## src/rtl/mips_register_file_mp.sv

```systemverilog
// Multi-port general-purpose register file for the MIPS-compatible core.
// Two write ports (A: ALU writeback, B: late load return), NUM_READ
// combinational read ports with optional same-cycle write forwarding,
// HI/LO multiply/divide registers and a per-register load-pending scoreboard.
module mips_register_file_mp #(
  parameter int DATA_WIDTH = 32,
  parameter int ADDR_WIDTH = 5,
  parameter int NUM_READ   = 2,
  parameter int BYPASS     = 1,
  parameter int DEBUG_REG  = 2
) (
  input  logic                             clk,
  input  logic                             reset,
  input  logic [NUM_READ*ADDR_WIDTH-1:0]   read_reg,
  output logic [NUM_READ*DATA_WIDTH-1:0]   read_data,
  output logic [NUM_READ-1:0]              read_pending,
  input  logic                             write_enable_a,
  input  logic [ADDR_WIDTH-1:0]            write_reg_a,
  input  logic [DATA_WIDTH-1:0]            write_data_a,
  input  logic                             write_enable_b,
  input  logic [ADDR_WIDTH-1:0]            write_reg_b,
  input  logic [DATA_WIDTH-1:0]            write_data_b,
  input  logic                             reserve_enable,
  input  logic [ADDR_WIDTH-1:0]            reserve_reg,
  input  logic                             hilo_write_enable,
  input  logic [DATA_WIDTH-1:0]            hi_write_data,
  input  logic [DATA_WIDTH-1:0]            lo_write_data,
  output logic [DATA_WIDTH-1:0]            hi_data,
  output logic [DATA_WIDTH-1:0]            lo_data,
  output logic [DATA_WIDTH-1:0]            read_data_debug
);

  localparam int                     DEPTH   = 2**ADDR_WIDTH;
  localparam logic [ADDR_WIDTH-1:0]  DBG_IDX = ADDR_WIDTH'(DEBUG_REG);
  localparam bit                     BYP     = (BYPASS != 0);

  logic [DATA_WIDTH-1:0] r_regs [DEPTH];
  logic [DEPTH-1:0]      r_pending;
  logic [DEPTH-1:0]      w_pending_next;
  logic [DATA_WIDTH-1:0] r_hi;
  logic [DATA_WIDTH-1:0] r_lo;

  // Writes to register 0 are dropped here so it stays hard-wired to zero.
  logic w_wr_a;
  logic w_wr_b;
  assign w_wr_a = write_enable_a && (write_reg_a != '0);
  assign w_wr_b = write_enable_b && (write_reg_b != '0);

  // Register array update; port A is applied last so it wins a same-index collision.
  always_ff @(posedge clk) begin
    if (reset) begin
      for (int k = 0; k < DEPTH; k++) begin
        r_regs[k] <= '0;
      end
    end else begin
      if (w_wr_b) r_regs[write_reg_b] <= write_data_b;
      if (w_wr_a) r_regs[write_reg_a] <= write_data_a;
    end
  end

  // Scoreboard next state: load return clears, a new reserve sets (reserve wins).
  always_comb begin
    w_pending_next = r_pending;
    if (w_wr_b)         w_pending_next[write_reg_b] = 1'b0;
    if (reserve_enable) w_pending_next[reserve_reg] = 1'b1;
    w_pending_next[0] = 1'b0;
  end

  // Scoreboard register.
  always_ff @(posedge clk) begin
    if (reset) r_pending <= '0;
    else       r_pending <= w_pending_next;
  end

  // HI/LO pair, always written together.
  always_ff @(posedge clk) begin
    if (reset) begin
      r_hi <= '0;
      r_lo <= '0;
    end else if (hilo_write_enable) begin
      r_hi <= hi_write_data;
      r_lo <= lo_write_data;
    end
  end

  assign hi_data         = r_hi;
  assign lo_data         = r_lo;
  assign read_data_debug = r_regs[DBG_IDX];

  // Independent read ports; forwarding priority A over B mirrors the write collision rule.
  for (genvar g = 0; g < NUM_READ; g++) begin : g_rd
    logic [ADDR_WIDTH-1:0] w_idx;
    logic                  w_hit_a;
    logic                  w_hit_b;
    assign w_idx   = read_reg[g*ADDR_WIDTH +: ADDR_WIDTH];
    assign w_hit_a = BYP && w_wr_a && (write_reg_a == w_idx);
    assign w_hit_b = BYP && w_wr_b && (write_reg_b == w_idx);
    assign read_data[g*DATA_WIDTH +: DATA_WIDTH] =
      (w_idx == '0) ? '0 :
      w_hit_a       ? write_data_a :
      w_hit_b       ? write_data_b :
                      r_regs[w_idx];
    assign read_pending[g] = w_hit_b ? 1'b0 : r_pending[w_idx];
  end

endmodule

```

## config.mk

```make
export PLATFORM = asap7
export DESIGN_NAME = mips_register_file_mp
export DESIGN_NICKNAME = d
export VERILOG_FILES = /design/src/rtl/mips_register_file_mp.sv
export SDC_FILE = /design/constraint.sdc
export NUM_CORES = 2
export LEC_CHECK = 0
export ABC_CLOCK_PERIOD_IN_PS = 460
export BUFFER_PORTS_ARGS = -buffer_cell BUFx2_ASAP7_75t_R
export CAP_MARGIN = 40
export CORE_MARGIN = 1
export CORE_UTILIZATION = 48
export CORNER = WC
export DETAILED_ROUTE_END_ITERATION = 8
export PLACE_DENSITY_LB_ADDON = 0.2
export SETUP_SLACK_MARGIN = 15.0
export SYNTH_ARGS = -nofsm -noshare
export SYNTH_HDL_FRONTEND = slang
export SYNTH_SLANG_ARGS = --single-unit
```

## constraint.sdc

```tcl
# times in ps, capacitances in fF
create_clock -name clk -period 460 [get_ports clk]
set_clock_uncertainty 10 [all_clocks]
set_input_delay 46 -clock clk [delete_from_list [all_inputs] [get_ports clk]]
set_output_delay 46 -clock clk [all_outputs]
set_load 1 [all_outputs]
```

==> out/results.env <==
SLEW_VIOL_FINAL=0
WORSTREG2REGSTART='r_regs[4][23]'
WHS_PATH_DEPTH=4
CLOCKBUFFERDEPTH=3
ROUTE.FINAL.WIRE_LENGTH_MM=39.78
PORTBUFFERS=320
WORST_R2R_ENDPOINT='r_regs[4][23]'
NUM-FILL-CELLS=11570
DIE_H_UM=49.65
SYNTH_INSTANCES=9451
MIN-DELAY-PATH-CLASS='in2reg'
GRT_FIRST_PASS_WIRELENGTH_MM=54.73
CRITPATHLAUNCH='r_regs[11][17]'
CLOCK-SINKS=1087
SYNTH_TOP_CELL_BY_AREA='DFFHQNx1'
YS_ASYNC_SR_FRACTION_PCT=0
SYNTH.CELL_AREA_UM2=1090
GRTUSAGETOTAL_PCT=18.29
FIRST_PASS_ITERS=6
DETAILEDROUTE.FIRSTITERATIONVIOLATIONS=3074
DIEAREA_UM2=2465
CP_DATA_ARRIVAL_TIME_PS=596
GRT_MAX_DEGREE=77
DP_HPWL_MM=29.47
SETUP.WORST_PATH.CLASS='reg2out'
DRIVE_GT1_SHARE_PCT=43.26
ANT_NETS=0
CTS_INSERTED_BUFFERS=68
FINAL_NETS=10740
FINALHOLDVIOLATIONS=0
POST_SYNTH_MAIN_AREA_CONTRIBUTORS='DFFHQNx1, AO21x1, OA211x2, NAND2x1, BUFx2'
SYNTH.NET_COUNT=9610
WORSTSKEWPAIRLATENCY_PS=135
ANTENNADIODECOUNT=0
SYNTH_CELL_TYPES=45
DOMINANTREGCELLSYNTH='DFFHQNx1'
WORST-SLEW-PIN-TRANSITION_PS=218.5
TOP_LIBRARY_CELLS_BY_USAGE_IN_THE_LAYOUT_FILL_AND_TAPS_ASIDE='BUFx2, AO21x1, DFFHQNx1, NAND2x1, OA211x2'
ROUTED-VIA-COUNT=100600
FIRST_GLOBAL_VIAS=83640
LARGEST_VDD_SUPPLY_DROP_mV=3.347
FMAX_MHz=1534
DIE_X_UM=49.65
TIMING.FINAL.CRIT_SHARE_PCT=141.7
SETUP_WS_PS=-191.9
IOPINCOUNT=321
GRT_REMAINING_OVERFLOW=0
MULTIINPUTGATEAREA_UM2=653.1
WORSTPATHREQUIRED_PS=404
SYNTH_SEQ_CELLS=1087
TRITONCTS='done'
SYNTH.YOSYS.SEQ_AREA_SHARE_PCT=29.09
WORST-PATH-MAX-FANOUT=2
CTSHTREEMAXLEVEL=3
FIN_AREA_UM2=1255
SYN2LAYOUT_AREA_GROWTH_PCT=15.20
HOLD_PATH.STARTPOINT='write_data_b[31]'
STATUS='complete, but fails checks'
PLACE.GP.CONGESTION=0.6661
AVERAGE_VIA_COUNT_PER_STANDARD_CELL=9.084
REMAINING_DRC_ERRORS=0
FIN_SETUP_TNS_PS=-10780
CLOCK_TREE.ROOT_CELL='BUFx16f'
FINALSETUPVIOLATIONS=66
WL_PER_CELL_UM=3.593
POST_SYNTH.CELL_AREA_AVG_UM2=0.1153
PLACEMENT_ROWS=176
WORSTSETUPSTARTPOINTTYPE='flip-flop'
CRITPATHCAPTURETYPE='output pin'
YS.WARNINGS.COUNT=1
PLACEABLECOREAREA_UM2=2261
PERIOD_MINUS_SLACK_PS=651.9
DPL_CELL_AREA_UM2=1185
LAYOUT_COMMONEST_CELL='BUFx2'
MAXCAPVIOLATIONS=0
GRT_SETUP_UNREPAIRED='yes'
FF2FF_PATH_DEPTH=6
VIOLATIONS='negative setup slack'
HOLDPATHEND='r_regs[22][31]'
POWERDENSITY_nW_PER_UM2=5121
CLK_PIN_SLEW_PS=22
CELLLEAKAGEPOWER_nW=16580
SEQ_AREA_UM2=317.0
SYNTH_LARGEST_TYPE_AREA_FRACTION_PCT=29.09
TIMING.REG2REG.SETUP_SLACK_PS=138
SLEW_HEADROOM_PCT=31.72
INITIAL_UTILIZATION_PCT=48.20
what timing repair did:
item / in CTS / in global routing
endpoints found under the setup margin: 66 / 66
setup buffers: 50 / 33
hold buffers: 275 / 0
endpoints found under the hold margin: 359 / 0
gates cloned: 0 / 1
pin swaps: 246 / 113
gates resized for setup: 110 / 51
synthesized netlist by cell type (2+ instances only):
master    number
AO21x1      1259
DFFHQNx1    1087
NAND2x1      971
BUFx2        925
OA211x2      859
INVx1        803
AND2x2       647
NOR2x1       607
OA21x2       370
AO221x1      262
OR3x1        255
AND3x1       196
AOI22x1      171
AOI21x1      143
BUFx3        143
AO21x2       107
OR2x2        103
AO222x2       84
AO22x1        80
OR4x1         80
AO32x1        61
OAI21x1       57
AOI221x1      30
BUFx6f        21
OAI22x1       21
XNOR2x2       20
AND4x1        18
BUFx4f        16
OA222x2       13
BUFx12f       11
INVx2          4
NOR2x2         4
OR5x1          4
AND5x1         3
NOR3x1         3
AND4x2         2
OA22x2         2
OA31x2         2
layout make-up:
type / instances / share of cell area, %
Multi-Input combinational cell: 6440 / 52.03
Clock inverter: 17 / 0.1730
Sequential cell: 1087 / 25.25
Timing Repair Buffer: 2176 / 15.70
Inverter: 807 / 2.848
Clock buffer: 103 / 2.984
Tap cell: 441 / 1.024
stage by stage:
| step | util, % | hold slack, ps | power [mW] | std cells | worst slack, ps |
|---|---|---|---|---|---|
| floorplan | - | 50.86 | 3.655 | 9451 | -2.841 |
| global placement | 52.42 | 67.75 | 4.039 | 10590 | -158.9 |
| detailed placement | 52.42 | 69.51 | 4.049 | 10590 | -160.8 |
| CTS | 55.31 | 0.1451 | 6.368 | 11040 | -203.1 |
| global route | 55.53 | 9.191 | 6.523 | 11070 | -205.2 |
| finish | 55.53 | 18.70 | 6.429 | 11070 | -191.9 |
flip-flops by register name (all words and copies together), names as in the netlist:
name,cells
r_regs,992
hi_data,32
lo_data,32
r_pending,31
critical path: stages (launching register included):
cell	delay, ps
DFFHQNx1	90
NAND2x1	17
OA211x2	56
OR3x1	57
AO32x1	63
OA211x2	61
AO222x2	78
BUFx3	37
power breakdown:
group	leakage [nW]	switching, mW	internal (mW)
sequential	3000	0.110	2.37
combinational	12700	0.796	0.801
clock	868	0.885	1.45
total	16600	1.79	4.62
how the worst max path moves through the flow:
stage / depth (start not counted) / slack (ps) / to
detailed placement: 9 / -161 / read_data[47]
global placement: 9 / -159 / read_data[47]
global route: 8 / -205 / read_data[32]
CTS: 8 / -203 / read_data[32]
finish: 7 / -192 / read_data[49]
floorplan: 10 / -3 / read_data[10]
logic make-up (layout without fill, tap and decap cells):
family | Yosys count | after routing | synth area share [%]
AO/OA/AOI/OAI | 3523 | 3523 | 35.81
XOR/XNOR | 20 | 20 | 0.2943
buffers and inverters | 1924 | 3103 | 11.31
flip-flops | 1087 | 1087 | 29.09
AND/OR/NAND/NOR | 2897 | 2897 | 23.50
per-layer routing:
layer	vias to the layer above	wire, µm	global-route usage, %
M7	-	55	0.2223
M6	6	68	0.2398
M5	39	1298	3.821
M4	949	7254	8.402
M3	9942	18160	35.63
M2	54560	12940	41.47
M1	35070	-	-
Power figures use the tool's default switching activity.
